<file path="src/rtl/mem_block_mover_pkg.sv">
// rtl/mem_block_mover_pkg.sv - shared encodings for the block mover
// Purpose: op codes, FSM states and default widths used by mem_block_mover
//          and its datapath.
// Ports:   none (package).
package mem_block_mover_pkg;

  localparam int DEF_DATA_W    = 8;
  localparam int DEF_ADDR_W    = 8;
  localparam int DEF_MEM_DEPTH = 32;
  localparam int DEF_LEN_W     = 6;
  localparam int DEF_SUM_W     = 14;

  typedef enum logic [1:0] {
    OP_COPY = 2'b00,
    OP_NEG  = 2'b01,
    OP_FILL = 2'b10,
    OP_SUM  = 2'b11
  } op_e;

  typedef enum logic [1:0] {
    ST_IDLE = 2'b00,
    ST_RD   = 2'b01,
    ST_WR   = 2'b10,
    ST_FIN  = 2'b11
  } state_e;

endpackage

</file>
<file path="src/rtl/mover_datapath.sv">
// rtl/mover_datapath.sv - read-data register, write-data mux and signed accumulator
// Purpose: holds the word read in RD, forms the write data for copy/negate/fill
//          and keeps the running signed sum plus the published sum result.
// Ports:   clock, reset      - clock, async active-high reset
//          cap_en            - capture rd into data register
//          acc_clr, acc_add  - clear / accumulate sign-extended rd
//          sum_load          - publish next accumulator value on sum
//          wr_en, op         - write strobe and latched op, select wd
//          fill_val, rd      - latched fill pattern, memory read data
//          wd, sum           - memory write data, signed sum result
module mover_datapath
  import mem_block_mover_pkg::*;
#(
  parameter int DATA_W = DEF_DATA_W,
  parameter int SUM_W  = DEF_SUM_W
) (
  input  logic              clock,
  input  logic              reset,
  input  logic              cap_en,
  input  logic              acc_clr,
  input  logic              acc_add,
  input  logic              sum_load,
  input  logic              wr_en,
  input  logic [1:0]        op,
  input  logic [DATA_W-1:0] fill_val,
  input  logic [DATA_W-1:0] rd,
  output logic [DATA_W-1:0] wd,
  output logic [SUM_W-1:0]  sum
);

  logic [DATA_W-1:0] data_q, data_d;
  logic [SUM_W-1:0]  acc_q, acc_d;
  logic [SUM_W-1:0]  sum_q, sum_d;
  logic [SUM_W-1:0]  rd_ext;

  assign rd_ext = {{(SUM_W-DATA_W){rd[DATA_W-1]}}, rd};

  always_comb begin
    data_d = data_q;
    acc_d  = acc_q;
    sum_d  = sum_q;
    if (cap_en) data_d = rd;
    if (acc_clr)      acc_d = '0;
    else if (acc_add) acc_d = acc_q + rd_ext;
    // Publishing the next accumulator value makes sum valid in the same cycle as done.
    if (sum_load) sum_d = acc_d;
  end

  always_comb begin
    wd = '0;
    if (wr_en) begin
      case (op)
        OP_COPY: wd = data_q;
        OP_NEG:  wd = {DATA_W{1'b0}} - data_q;
        OP_FILL: wd = fill_val;
        default: wd = '0;
      endcase
    end
  end

  always_ff @(posedge clock or posedge reset) begin
    if (reset) begin
      data_q <= '0;
      acc_q  <= '0;
      sum_q  <= '0;
    end else begin
      data_q <= data_d;
      acc_q  <= acc_d;
      sum_q  <= sum_d;
    end
  end

  assign sum = sum_q;

endmodule

</file>
<file path="src/rtl/mem_block_mover.sv">
// rtl/mem_block_mover.sv - block copy/negate/fill/sum engine for the scratch memory
// Purpose: on a start pulse, walks LENGTH consecutive words (addresses wrap
//          modulo MEM_DEPTH) and performs the latched op over them.
// Ports:   clock, reset                  - clock, async active-high reset
//          start, op, src_addr, dst_addr,
//          length, fill_val              - request and its operands (latched at start)
//          busy, done, sum               - status and signed sum result
//          address, wd, read, write, rd  - memory initiator port
module mem_block_mover
  import mem_block_mover_pkg::*;
#(
  parameter int DATA_W    = DEF_DATA_W,
  parameter int ADDR_W    = DEF_ADDR_W,
  parameter int MEM_DEPTH = DEF_MEM_DEPTH,
  parameter int LEN_W     = DEF_LEN_W,
  parameter int SUM_W     = DEF_SUM_W
) (
  input  logic              clock,
  input  logic              reset,
  input  logic              start,
  input  logic [1:0]        op,
  input  logic [ADDR_W-1:0] src_addr,
  input  logic [ADDR_W-1:0] dst_addr,
  input  logic [LEN_W-1:0]  length,
  input  logic [DATA_W-1:0] fill_val,
  output logic              busy,
  output logic              done,
  output logic [SUM_W-1:0]  sum,
  output logic [ADDR_W-1:0] address,
  output logic [DATA_W-1:0] wd,
  output logic              read,
  output logic              write,
  input  logic [DATA_W-1:0] rd
);

  localparam int MEM_AW = $clog2(MEM_DEPTH);

  state_e              state_q, state_d;
  logic [1:0]          op_q, op_d;
  logic [MEM_AW-1:0]   src_q, src_d, dst_q, dst_d;
  logic [LEN_W-1:0]    len_q, len_d, idx_q, idx_d;
  logic [DATA_W-1:0]   fill_q, fill_d;
  logic                last_word;
  logic                acc_clr;
  logic                unused_addr_bits;

  // Only the in-memory part of the start addresses matters; the rest is dropped.
  assign unused_addr_bits = ^{src_addr[ADDR_W-1:MEM_AW], dst_addr[ADDR_W-1:MEM_AW]};
  assign last_word = (idx_q == len_q - LEN_W'(1));

  always_comb begin
    state_d = state_q;
    op_d    = op_q;
    src_d   = src_q;
    dst_d   = dst_q;
    len_d   = len_q;
    fill_d  = fill_q;
    idx_d   = idx_q;
    acc_clr = 1'b0;
    case (state_q)
      ST_IDLE: begin
        if (start) begin
          op_d    = op;
          src_d   = src_addr[MEM_AW-1:0];
          dst_d   = dst_addr[MEM_AW-1:0];
          len_d   = length;
          fill_d  = fill_val;
          idx_d   = '0;
          acc_clr = (op == OP_SUM);
          if (length == '0)      state_d = ST_FIN;
          else if (op == OP_FILL) state_d = ST_WR;
          else                   state_d = ST_RD;
        end
      end
      ST_RD: begin
        if (op_q == OP_SUM) begin
          idx_d   = idx_q + LEN_W'(1);
          state_d = last_word ? ST_FIN : ST_RD;
        end else begin
          state_d = ST_WR;
        end
      end
      ST_WR: begin
        idx_d = idx_q + LEN_W'(1);
        if (last_word)            state_d = ST_FIN;
        else if (op_q == OP_FILL) state_d = ST_WR;
        else                      state_d = ST_RD;
      end
      ST_FIN:  state_d = ST_IDLE;
      default: state_d = ST_IDLE;
    endcase
  end

  // Memory port is decoded from registered state only, so it is stable all cycle.
  always_comb begin
    address = '0;
    read    = 1'b0;
    write   = 1'b0;
    if (state_q == ST_RD) begin
      read    = 1'b1;
      address = {{(ADDR_W-MEM_AW){1'b0}}, src_q + idx_q[MEM_AW-1:0]};
    end else if (state_q == ST_WR) begin
      write   = 1'b1;
      address = {{(ADDR_W-MEM_AW){1'b0}}, dst_q + idx_q[MEM_AW-1:0]};
    end
  end

  assign busy = (state_q == ST_RD) || (state_q == ST_WR);
  assign done = (state_q == ST_FIN);

  always_ff @(posedge clock or posedge reset) begin
    if (reset) begin
      state_q <= ST_IDLE;
      op_q    <= '0;
      src_q   <= '0;
      dst_q   <= '0;
      len_q   <= '0;
      fill_q  <= '0;
      idx_q   <= '0;
    end else begin
      state_q <= state_d;
      op_q    <= op_d;
      src_q   <= src_d;
      dst_q   <= dst_d;
      len_q   <= len_d;
      fill_q  <= fill_d;
      idx_q   <= idx_d;
    end
  end

  mover_datapath #(
    .DATA_W (DATA_W),
    .SUM_W  (SUM_W)
  ) u_datapath (
    .clock    (clock),
    .reset    (reset),
    .cap_en   (state_q == ST_RD),
    .acc_clr  (acc_clr),
    .acc_add  ((state_q == ST_RD) && (op_q == OP_SUM)),
    .sum_load ((state_d == ST_FIN) && (op_d == OP_SUM)),
    .wr_en    (write),
    .op       (op_q),
    .fill_val (fill_q),
    .rd       (rd),
    .wd       (wd),
    .sum      (sum)
  );

endmodule
</file>
<file path="config.mk">
export PLATFORM = ihp-sg13g2
export DESIGN_NAME = mem_block_mover
export DESIGN_NICKNAME = d
export VERILOG_FILES = /design/src/rtl/mem_block_mover_pkg.sv /design/src/rtl/mover_datapath.sv /design/src/rtl/mem_block_mover.sv
export SDC_FILE = /design/constraint.sdc
export NUM_CORES = 1
export LEC_CHECK = 0
export ABC_AREA = 1
export BUFFER_PORTS_ARGS = -buffer_cell sg13g2_buf_2
export CORE_MARGIN = 20
export CORE_UTILIZATION = 56
export DETAILED_ROUTE_END_ITERATION = 12
export PLACE_DENSITY = 0.91
export SLEW_MARGIN = 0
export SYNTH_ARGS = -nofsm -noshare
export SYNTH_HDL_FRONTEND = slang
export SYNTH_SLANG_ARGS = --single-unit
</file>
<file path="constraint.sdc">
create_clock -name clock -period 2.1 [get_ports clock]
set_input_delay 0.105 -clock clock [delete_from_list [all_inputs] [get_ports clock]]
set_output_delay 0.105 -clock clock [all_outputs]
set_load 0.1 [all_outputs]
</file>
# [Word-level counts from Yosys, hierarchy flattened]
# Index checks and enable logic that the tools add are counted.
[op_classes] add_sub_neg=6 reduce_logical=9 n_mux=24 eq_ne=13
[ops] operator="$mux 14" count=2
[ops] operator="$pmux 8 s3" count=1
[ops] operator="$mux 2" count=9
[ops] operator="$pmux 6 s3" count=1
[ops] operator="$eq 2x2->1 const B" count=8
[ops] operator="$add 14x14->14" count=1
[ops] operator="$mux 6" count=2
[ops] operator="$add 5x5->5" count=2
[ops] operator="$mux 5" count=2
[ops] operator="$mux 8" count=1
[ops] operator="$pmux 2 s4" count=1
[ops] operator="$sub 1x8->8 const A" count=1
[ops] operator="$add 6x1->6 const B" count=1
[ops] operator="$eq 6x6->1" count=1
[ops] operator="$logic_not 6->1" count=1
[ops] operator="$sub 6x1->6 const B" count=1
[ops] operator="$mux 1" count=5
[ops] operator="$eq 2x1->1 const B" count=2
[ops] operator="$logic_not 2->1" count=2
[ops] operator="$ne 2x2->1 const B" count=2
[ops] operator="$reduce_and 3->1" count=1
[ops] operator="$reduce_bool 3->1" count=1
[ops] operator="$logic_and 1x1->1" count=2
[ops] operator="$reduce_and 2->1" count=1
[ops] operator="$logic_or 1x1->1" count=1
[totals] elab_cells=62 ff_bits=70 out_inout_bits=34

# [Logic depth before layout (Yosys ltp)]
# Gate-level depths: netlist of the first run.
[depth] depth_word=7 depth_mapped=19 depth_no_buf=19

# [Modules after synthesis]
# From an unflattened synthesis of the first run, not the netlist that was laid out.
[unflattened] cells_unflattened=467 hier_area_um2=7313.6
[by_module_without_submodules] module="mover_datapath" cells_per_inst=241 area_each_um2=3779.1 seq_area_each_um2=1763.6 instances=1
[by_module_without_submodules] module="mem_block_mover" cells_per_inst=226 area_each_um2=3534.5 seq_area_each_um2=1665.6 instances=1

# [Least setup slack after synthesis of the first run]
# OpenSTA, ideal clock, no wires.
[synth_path] path_type="flip-flop to flip-flop" from="register state_q[1]" to="register u_datapath.sum_q[0], in the netlist u_datapath.sum[0]" n_path_buf=2 setup_time_ps=124 stages_incl_launch_ff=12 t_required_ps=1976 slack_ps=-20 t_arrival_ps=1996 path_cell_list="dfrbpq_1 inv_1 nor2_2 inv_1 nand2_1 nor2_1 buf_2 o21ai_1 and3_1 nand2_2 buf_8 mux2_1"
[synth_via] elab_chain_len=4 elab_cells_between_ends=14 classes_between="eq/ne: 5; mux: 6; reduce/logical: 3"
[synth_rtl] item="start, declared" line="mem_block_mover.sv:38" text="state_e state_q, state_d;"
[synth_rtl] item="start signal, assigned" line="mem_block_mover.sv:121" text="state_q <= state_d;"
[synth_rtl] item="$logic_not 2->1" line="mem_block_mover.sv:60" text="case (state_q)"
[synth_rtl] item="$mux 2" line="mem_block_mover.sv:60"
[synth_rtl] item="via op_d[1]" line="mem_block_mover.sv:39" text="logic [1:0] op_q, op_d;"
[synth_rtl] item="$eq 2x2->1" line="mem_block_mover.sv:140" text=".sum_load ((state_d == ST_FIN) && (op_d == OP_SUM)),"
[synth_rtl] item="$logic_and 1x1->1" line="mem_block_mover.sv:140"
[synth_rtl] item="end signal, assigned" line="mover_datapath.sv:69" text="sum_q <= sum_d;"
[synth_rtl] item="end, declared" line="mover_datapath.sv:33" text="logic [SUM_W-1:0] sum_q, sum_d;"
# The timed path passes the listed nets, and every way through them passes these cells.
# A chain may end at the register's enable or synchronous reset.

# [Final worst setup path of the first run]
[layout_path] from="register idx_q[1]" to="register u_datapath.sum_q[2], in the netlist u_datapath.sum[2]"
[layout_via] elab_cells_between_ends=7 classes_between="eq/ne: 2; mux: 4; reduce/logical: 1"
[layout_rtl] item="start, declared" line="mem_block_mover.sv:41" text="logic [LEN_W-1:0] len_q, len_d, idx_q, idx_d;"
[layout_rtl] item="start signal, assigned" line="mem_block_mover.sv:127" text="idx_q <= idx_d;"
[layout_rtl] item="$eq 6x6->1" line="mem_block_mover.sv:49" text="assign last_word = (idx_q == len_q - LEN_W'(1));"
[layout_rtl] item="$mux 2" line="mem_block_mover.sv:85" text="if (last_word) state_d = ST_FIN;"
[layout_rtl] item="$pmux 2 s4" line="mem_block_mover.sv:60"
[layout_rtl] item="via state_d[0]" line="mem_block_mover.sv:38"
[layout_rtl] item="$eq 2x2->1" line="mem_block_mover.sv:140"
[layout_rtl] item="$logic_and 1x1->1" line="mem_block_mover.sv:140"
# The timed path passes the listed nets, and every way through them passes these cells.

==> impl_metrics.py, run 1 <==
metrics = {
    "pwr": {
        "pwr-share-comb_pct": 43.6,
        "clock_power_share_pct": 13.9,
        "finalPower_mw": 6.944,
        "swShare_pct": 38.97,
        "power.leakage_nw": 300.5,
        "intPower_mw": 4.238,
        "seqPwrFrac_pct": 42.5,
        "ir_drop_mv": 7.181,
        "switchingPower_mw": 2.706,
        "power_density_nw_per_um2": 790.8,
    },
    "route": {
        "routed_wl_mm": 14.39,
        "avgRoutedWirePerCell_um": 24.34,
        "drt-pass1-iter-count": 4,
        "ant_nets": 0,
        "dr_wl_metal3_mm": 5.759,
        "drt-initial-drc-count": 233,
        "avgViaCountPerCell": 6.088,
        "wl_metal2_mm": 7.658,
        "wl_metal4_um": 963,
        "drc": 0,
        "via_count": 3598,
    },
    "timing": {
        "drv_fanout": 1,
        "slew_headroom_pct": 87.80,
        "finalSetupViolCount": 0,
        "finalWorstSetupSlack_ns": 0.1853,
        "max_freq_ghz": 0.5223,
        "slew_viol_final": 0,
        "timing.hold.ws_ns": 0.04385,
        "finalSetupTns_ns": 0,
        "post-route-min-period_ns": 1.915,
        "fin_skew_ns": 0.007794,
        "rsz0062_at_grt": "false",
        "finalCritPeriodShare_pct": 91.18,
        "finalHoldViolations": 0,
        "worst_pin_slew_ns": 0.3059,
    },
    "place": {
        "numPortBuffers": 67,
        "place_hpwl_mm": 10.75,
        "gp_congestion": 0.4941,
        "place_ws_ns": 0.2266,
        "dpl_cell_area_um2": 7800,
        "dpl.cell_count": 531,
    },
    "grt": {
        "antenna_found_initial": 0,
        "grt_max_degree": 17,
        "groute.usage.overall_pct": 8.594,
        "grt_pass1_wl_mm": 22.91,
        "grt_pass1_vias": 3601,
        "globalRouteOverflowTotal": 0,
    },
    "clock_network": {
        "numCtsBuffers": 17,
        "cts.htree.levels": 4,
        "clk_path_buf_depth": 2,
        "insertion_delay_ns": 0.34,
        "cts.sinks": 70,
        "root_buffer": "buf_4",
        "clk_pin_slew_ns": 0.03,
        "cts_tree": "done",
    },
    "floorplanning": {
        "core_um2": 12370,
        "placementRows": 29,
        "dieArea_um2": 23450,
        "die_y_um": 153.1,
        "num_io_pins": 77,
        "die_x_um": 153.1,
        "n_tap_cell": 0,
        "start_util_pct": 57.96,
    },
    "setup_path": {
        "path_class": "register to register",
        "startpoint_type": "register",
        "crit_path_max_fanout": 8,
        "critical_path_arrival_ns": 2.13,
        "worst_setup_path_end_kind": "register",
        "crit_required_ns": 2.31,
    },
    "synthesis": {
        "yosys.area.top_type": "dfrbpq_1",
        "syn_avg_cell_area_um2": 15.75,
        "yosysUniqueCellTypes": 32,
        "synth.yosys.warnings": 1,
        "synth_area_leaders": "dfrbpq_1 (48%), mux2_1 (8.9%), a21oi_1 (5.6%)",
        "synth_ff_type": "dfrbpq_1",
        "postSynthCellCount": 455,
        "synth_seq_cells": 70,
        "seq_area_frac_synth_pct": 47.85,
        "yosys-top-cells-count": "dfrbpq_1 (70), inv_1 (49), nand2_1 (49)",
        "synth_area_um2": 7167,
        "synth.most_common_cell": "dfrbpq_1",
        "synth_top_cell_area_share_pct": 47.85,
    },
    "finish": {
        "stdcell_count": 591,
        "n_antenna_cell": 0,
        "drive_gt1_share_pct": 17.94,
        "fillers": 505,
        "nNetsFinal": 626,
        "final_cell_area_um2": 8782,
        "finish.utilization_pct": 71.02,
        "area_delta_synth_final_pct": 22.53,
    },
    "status": {
        "violations": "fanout limit",
        "status": "finished, violations left",
    },
    "hold_path": {
        "min-delay-path-class": "input port to register",
    },
    "run": {
        "cap_violations": 0,
    },
}
==> placed cells by master (no fill, tap or decap), drive strengths merged, types with 3 or more instances in the layout <==
cell type / count
nor2: 44
dfrbpq: 70
xnor2: 15
nand3: 13
nand2: 61
xor2: 15
dlygate4sd3: 32
mux2: 35
or2: 4
a21oi: 46
tielo: 3
o21ai: 34
and2: 5
buf: 112
nor2b: 5
inv: 60
nor3: 11
nand2b: 7
a22oi: 9
==> power groups by stage <==
stage / Sequential [mW] / Clock (mW) / Combinational (mW)
after floorplan: 3.23 / 0 / 2.08
after global placement: 2.93 / 0 / 2.84
after detailed placement: 2.96 / 0 / 2.94
after CTS: 2.95 / 0.978 / 3.00
after global routing: 3.00 / 1.04 / 3.26
final: 2.95 / 0.965 / 3.03
==> layer usage <==
metal / vias up / share of wire (%) / track usage, %
Metal5: - / 0.028 / 0
Metal4: 2 / 6.7 / 0.3704
Metal3: 139 / 40 / 12.40
Metal2: 1644 / 53 / 22.96
Metal1: 1813 / - / -
==> sequential cells by signal, summed over array words and instances (netlist names) <==
signal and count:
u_datapath.data_q 8, u_datapath.acc_q 14, op_q 2, idx_q 6, fill_q 8, state_q 2, u_datapath.sum 14, src_q 5
dst_q 5, len_q 6
==> timing repair <==
item                                    in CTS  in global routing
resized for setup                            0                  1
setup buffers                                0                  1
endpoints found under the setup margin       0                  2
hold buffers                                32                  0
endpoints found under the hold margin       33                  0
==> path summary, 6_finish.rpt <==
check                                               startpoint                               end  slack, ns  cells after the start
worst max-delay path                      idx_q[1]$_DFFE_PP0P_     u_datapath.sum[2]$_DFFE_PP0P_       0.19                     12
worst min-delay path                                     rd[7]  u_datapath.data_q[7]$_DFFE_PP0P_       0.04                      3
worst max register to register            idx_q[1]$_DFFE_PP0P_     u_datapath.sum[2]$_DFFE_PP0P_       0.19                     12
worst min register to register  u_datapath.sum[10]$_DFFE_PP0P_    u_datapath.sum[10]$_DFFE_PP0P_       0.31                      2
max in group asynchronous                                reset              dst_q[4]$_DFFE_PP0P_       1.48                      4
min in group asynchronous                                reset    u_datapath.acc_q[11]$_DFF_PP0_       0.07                      2
==> cell type report <==
type	instances	area, um2	area share (%)
clock buffers	17	391.9	4.463
clock inverters	10	54.43	0.6198
inverters	50	274.0	3.120
multi-input cells	314	3271	37.25
flip-flops and latches	70	3429	39.05
tie cells	3	21.77	0.2479
repair buffers	127	1339	15.25
==> worst max-delay path, cell delays in order (launching register included) <==
cell and delay, ns:
dfrbpq_1 0.27, xnor2_1 0.15, nor2_1 0.12, a22oi_1 0.09, nor4_2 0.13, nand4_1 0.18, a21oi_2 0.09, nor2_1 0.04
o21ai_1 0.06, and3_1 0.15, nand2_2 0.12, buf_1 0.21, mux2_1 0.18
==> kinds of logic (layout without fill, tap and decap cells) <==
family,count (synthesis),in the layout,synth area share (%)
compound gates,90,90,11.82
xor+xnor,30,30,6.076
buf+inv,70,204,6.456
flops,70,70,47.85
mux,35,35,8.861
other cells,1,3,0.1013
simple gates,159,159,18.84
No activity file was read; power rests on OpenSTA's default activity.
==> inputs of run 2 (changes only) <==
Settings changed: CORE_UTILIZATION 56 to 50, PLACE_DENSITY 0.91 to 0.84.
==> impl_metrics.py, run 2 (synthesis results as in run 1) <==
metrics = {
    "status": {
        "status": "finished, violations left",
        "violations": "fanout limit",
    },
    "finish": {
        "seqCellArea_um2": 3429,
        "nNetsFinal": 623,
        "fillers": 634,
        "area_delta_synth_final_pct": 22.23,
        "n_antenna_cell": 0,
        "final_cell_mix": "dfrbpq_1 (70), buf_2 (66), inv_1 (59)",
        "multi_input_area_um2": 3271,
        "drive_gt1_share_pct": 18.03,
        "final_common_cell": "dfrbpq_1",
    },
    "clock_network": {
        "clk_path_buf_depth": 2,
        "post-cts-setup-buffers": 0,
        "insertion_delay_ns": 0.33,
        "cts.sinks": 70,
        "cts.htree.levels": 4,
        "cts_tree": "done",
        "numCtsBuffers": 17,
        "root_buffer": "buf_4",
        "clk_pin_slew_ns": 0.04,
    },
    "floorplanning": {
        "start_util_pct": 52.88,
        "die_x_um": 159.7,
        "die_y_um": 159.7,
        "placementRows": 30,
        "dieArea_um2": 25510,
        "n_tap_cell": 0,
        "num_io_pins": 77,
        "core_um2": 13550,
    },
    "timing": {
        "fin_skew_ns": 0.005645,
        "slew_headroom_pct": 88.39,
        "finalSetupViolCount": 0,
        "rsz0062_at_grt": "false",
        "max_freq_ghz": 0.5235,
        "slew_viol_final": 0,
        "finalCritPeriodShare_pct": 90.96,
        "worst_pin_slew_ns": 0.2911,
        "finalSetupTns_ns": 0,
        "drv_fanout": 1,
        "finalHoldViolations": 0,
        "post-route-min-period_ns": 1.910,
    },
    "route": {
        "routed_wl_mm": 14.62,
        "drc": 0,
        "via_count": 3538,
        "avgRoutedWirePerCell_um": 24.87,
        "drt-pass1-iter-count": 4,
        "drt-initial-drc-count": 242,
        "ant_nets": 0,
        "avgViaCountPerCell": 6.017,
    },
    "pwr": {
        "pwr-share-comb_pct": 43.5,
        "intPower_mw": 4.234,
        "power.leakage_nw": 370.6,
        "finalPower_mw": 6.939,
        "seqPwrFrac_pct": 42.6,
        "switchingPower_mw": 2.704,
        "swShare_pct": 38.97,
        "ir_drop_mv": 13.34,
        "power_density_nw_per_um2": 792.1,
        "clock_power_share_pct": 13.9,
    },
    "place": {
        "gp_congestion": 0.5005,
        "place_hpwl_mm": 10.83,
        "numPortBuffers": 67,
    },
    "setup_path": {
        "crit_start": "len_q[1]$_DFFE_PP0P_",
        "path_class": "register to register",
        "worstPathCellList": "nor2_2 -> nand2_2 -> nor2_2 -> nand2_2 -> xnor2_1 -> nor4_2 -> nand4_1 -> a21oi_2 -> nor2_1 -> o21ai_1 -> and3_1 -> nand2_2 -> buf_1 -> mux2_1",
        "startpoint_type": "register",
        "crit_top_cell": "nand2_2",
        "critical_path_arrival_ns": 2.12,
        "r2r_end": "u_datapath.sum[5]$_DFFE_PP0P_",
        "slowest_delay_ns": 0.21,
        "rrSetupSlack_ns": 0.19,
        "r2r_cells": 14,
        "rr_startpoint": "len_q[1]$_DFFE_PP0P_",
        "crit_path_max_fanout": 8,
        "worst_setup_path_end_kind": "register",
        "worst_path_max_delay_cell": "buf_1",
        "crit_required_ns": 2.31,
    },
    "grt": {
        "globalRouteOverflowTotal": 0,
        "antenna_found_initial": 0,
        "groute.usage.overall_pct": 7.900,
        "grt_max_degree": 17,
        "grt_pass1_wl_mm": 23.18,
        "grt_pass1_vias": 3588,
    },
    "run": {
        "cap_violations": 0,
    },
    "hold_path": {
        "min-delay-path-class": "input port to register",
        "whs_path_depth": 2,
        "hold_end": "u_datapath.data_q[1]$_DFFE_PP0P_",
        "hp-start": "rd[1]",
    },
}
run 2: changes by cell type in the layout (fill, tap and decap cells not counted):
cell | before | now
buf_1 | 28 | 25
run 2: critical path, delay by kind of cell, from the launching register on:
kind | cells | cell delay [ns]
buf+inv | 1 | 0.21
simple gates | 9 | 0.94
xor+xnor | 1 | 0.11
compound gates | 2 | 0.15
flops | 1 | 0.20
mux | 1 | 0.18
run 2: layout make-up:
| type | instances | share of cell area (%) |
|---|---|---|
| clock buffer | 17 | 4.474 |
| sequential | 70 | 39.15 |
| tie | 3 | 0.2486 |
| clock inverter | 10 | 0.6214 |
| multi-input combinational | 314 | 37.34 |
| timing repair buffer | 124 | 15.04 |
| inverter | 50 | 3.128 |
run 2: how the worst max path moves through the flow:
stage                                         end  slack (ns)  cells after the start
finish              u_datapath.sum[5]$_DFFE_PP0P_        0.19                     14
detailed placement  u_datapath.sum[9]$_DFFE_PP0P_        0.21                     14
floorplan           u_datapath.sum[0]$_DFFE_PP0P_        0.14                     11
global placement    u_datapath.sum[5]$_DFFE_PP0P_        0.25                     14
global route                                wd[7]       0.006                     14
CTS                                         wd[7]        0.18                     14
run 2: repair_timing:
action / 4_1_cts / 5_1_grt
resized for setup: 0 / 1
hold buffers: 32 / 0
hold endpoints to repair: 33 / 0
setup endpoints to repair: 0 / 1
run 2: stage by stage:
stage	setup WS (ns)	instances	cell area (um2)	utilization, %	hold slack (ns)
after floorplan	0.1437	457	7185	-	0.2044
after global placement	0.2543	529	7786	57.44	0.2717
after detailed placement	0.2113	529	7786	57.44	0.2784
after CTS	0.1751	588	8754	64.59	0.004929
after global routing	0.005520	588	8760	64.63	0.00002395
final	0.1898	588	8760	64.63	0.02334
run 2: power by group through the flow:
stage               logic [mW]  registers [mW]  clock network (mW)
floorplan                 2.08            3.23                   0
global placement          2.85            2.93                   0
detailed placement        2.94            2.96                   0
CTS                       2.99            2.95               0.976
global route              3.24            3.00                1.03
finish                    3.02            2.96               0.964
run 2: routing by layer:
layer   wire [um]  GRT usage [%]  share of wire [%]
Metal5          0              0                  0
Metal4        811         0.3174                5.5
Metal3       5967          11.56                 41
Metal2       7845          20.88                 54
==> inputs of run 3 (changes only) <==
Settings changed: BUFFER_PORTS_ARGS -buffer_cell sg13g2_buf_2 to -buffer_cell sg13g2_buf_4.
==> impl_metrics.py, run 3 (synthesis results as in run 1) <==
metrics = {
    "status": {
        "status": "finished, violations left",
        "violations": "fanout limit",
    },
    "clock_network": {
        "numCtsBuffers": 17,
        "cts.sinks": 70,
        "clk_pin_slew_ns": 0.03,
        "clk_path_buf_depth": 2,
        "cts.htree.levels": 4,
        "insertion_delay_ns": 0.34,
        "post-cts-setup-buffers": 0,
        "cts_tree": "done",
        "root_buffer": "buf_4",
    },
    "setup_path": {
        "worstPathCellList": "nor2_2 -> nand2_2 -> nor2_2 -> nand2_2 -> xnor2_1 -> nor4_2 -> nand4_1 -> a21oi_2 -> nor2_1 -> o21ai_1 -> and3_1 -> nand2_2 -> buf_2 -> mux2_1",
        "rr_startpoint": "len_q[1]$_DFFE_PP0P_",
        "critical_path_arrival_ns": 2.12,
        "worst_path_max_delay_cell": "nand4_1",
        "crit_required_ns": 2.32,
        "crit_start": "len_q[1]$_DFFE_PP0P_",
        "path_class": "register to register",
        "slowest_delay_ns": 0.24,
        "worst_setup_path_end_kind": "register",
        "startpoint_type": "register",
        "crit_top_cell": "nand2_2",
        "crit_path_max_fanout": 8,
    },
    "timing": {
        "worst_pin_slew_ns": 0.2910,
        "rsz0062_at_grt": "false",
        "finalHoldViolations": 0,
        "fin_skew_ns": 0.006426,
        "max_freq_ghz": 0.5262,
        "finalSetupTns_ns": 0,
        "drv_fanout": 1,
        "slew_viol_final": 0,
        "finalWorstSetupSlack_ns": 0.1997,
        "slew_headroom_pct": 88.39,
        "finalSetupViolCount": 0,
        "finalCritPeriodShare_pct": 90.49,
        "post-route-min-period_ns": 1.900,
    },
    "route": {
        "drc": 0,
        "avgRoutedWirePerCell_um": 25.28,
        "avgViaCountPerCell": 6.047,
        "drt-initial-drc-count": 278,
        "ant_nets": 0,
        "drt-pass1-iter-count": 4,
        "routed_wl_mm": 14.97,
        "via_count": 3580,
    },
    "floorplanning": {
        "n_tap_cell": 0,
        "num_io_pins": 77,
        "placementRows": 30,
        "start_util_pct": 52.88,
        "dieArea_um2": 25510,
        "die_x_um": 159.7,
        "core_um2": 13550,
        "die_y_um": 159.7,
    },
    "place": {
        "dpl.cell_count": 531,
        "numPortBuffers": 67,
        "place_hpwl_mm": 11.26,
        "gp_congestion": 0.5046,
        "place_ws_ns": 0.2466,
    },
    "grt": {
        "grt_pass1_wl_mm": 23.89,
        "grt_max_degree": 17,
        "antenna_found_initial": 0,
        "grt_pass1_vias": 3671,
        "globalRouteOverflowTotal": 0,
        "groute.usage.overall_pct": 8.138,
    },
    "finish": {
        "drive_gt1_share_pct": 18.07,
        "final_common_cell": "dfrbpq_1",
        "nNetsFinal": 627,
        "fillers": 612,
        "n_antenna_cell": 0,
        "seqCellArea_um2": 3429,
        "area_delta_synth_final_pct": 28.05,
        "stdcell_count": 592,
        "final_cell_mix": "dfrbpq_1 (70), buf_4 (67), inv_1 (59)",
        "multi_input_area_um2": 3271,
    },
    "run": {
        "cap_violations": 0,
    },
    "pwr": {
        "pwr-share-comb_pct": 44.8,
        "power.leakage_nw": 353.2,
        "power_density_nw_per_um2": 774.8,
        "seqPwrFrac_pct": 41.6,
        "clock_power_share_pct": 13.6,
        "ir_drop_mv": 9.132,
        "intPower_mw": 4.379,
        "swShare_pct": 38.41,
        "switchingPower_mw": 2.731,
        "finalPower_mw": 7.110,
    },
    "hold_path": {
        "min-delay-path-class": "input port to asynchronous set/reset pin",
    },
}
-- run 3: layer usage --
layer   wire length (um)  global-route usage [%]  vias to the layer above  part of all wire [%]
Metal1                 -                       -                     1817                     -
Metal2              7969                   21.78                     1605                    53
Metal3              6017                   11.89                      152                    40
Metal4               923                 0.08817                        6                   6.2
Metal5                54                       0                        -                  0.36
-- run 3: cell type report --
cell class | instances | area share [%]
Sequential cell | 70 | 37.37
Tie cell | 3 | 0.2372
Timing Repair Buffer | 128 | 18.90
Multi-Input combinational cell | 314 | 35.65
Clock buffer | 17 | 4.270
Inverter | 50 | 2.985
Clock inverter | 10 | 0.5931
-- run 3: path summary, 6_finish.rpt --
kind	end	slack, ns	cells after the start
setup / recovery	u_datapath.sum[7]$_DFFE_PP0P_	0.20	14
setup reg to reg	u_datapath.sum[7]$_DFFE_PP0P_	0.20	14
hold / removal	u_datapath.acc_q[9]$_DFF_PP0_	0.12	2
min in group clock	idx_q[0]$_DFFE_PP0P_	0.18	6
hold reg to reg	idx_q[5]$_DFFE_PP0P_	0.30	1
max in group asynchronous	u_datapath.sum[6]$_DFFE_PP0P_	1.44	4
-- run 3: worst max-delay path: cells and delay by family, from the launching register on --
kind	cells	cell delay (ns)
mux	1	0.16
xor+xnor	1	0.10
flops	1	0.21
buf+inv	1	0.18
simple gates	9	0.96
compound gates	2	0.16
-- run 3: power by group through the flow --
stage               registers, mW  logic, mW  clock network [mW]
global placement             2.94       2.99                   0
finish                       2.96       3.18               0.969
floorplan                    3.23       2.08                   0
CTS                          2.96       3.17               0.978
detailed placement           2.97       3.10                   0
global route                 3.00       3.42                1.03
-- run 3: metrics by stage --
stage                     cell area [um2]  utilization [%]  hold WS (ns)
after global placement               8167            60.25        0.2725
after detailed placement             8167            60.25        0.2758
final                                9177            67.71        0.1174
after CTS                            9168            67.64        0.1265
after global routing                 9177            67.71        0.1305
after floorplan                      7185                -        0.2044
-- run 3: repair_timing --
| action | in CTS | in global routing |
|---|---|---|
| gates resized for setup | 0 | 1 |
| hold buffers | 34 | 0 |
| hold endpoints to repair | 34 | 0 |
| endpoints found under the setup margin | 0 | 1 |
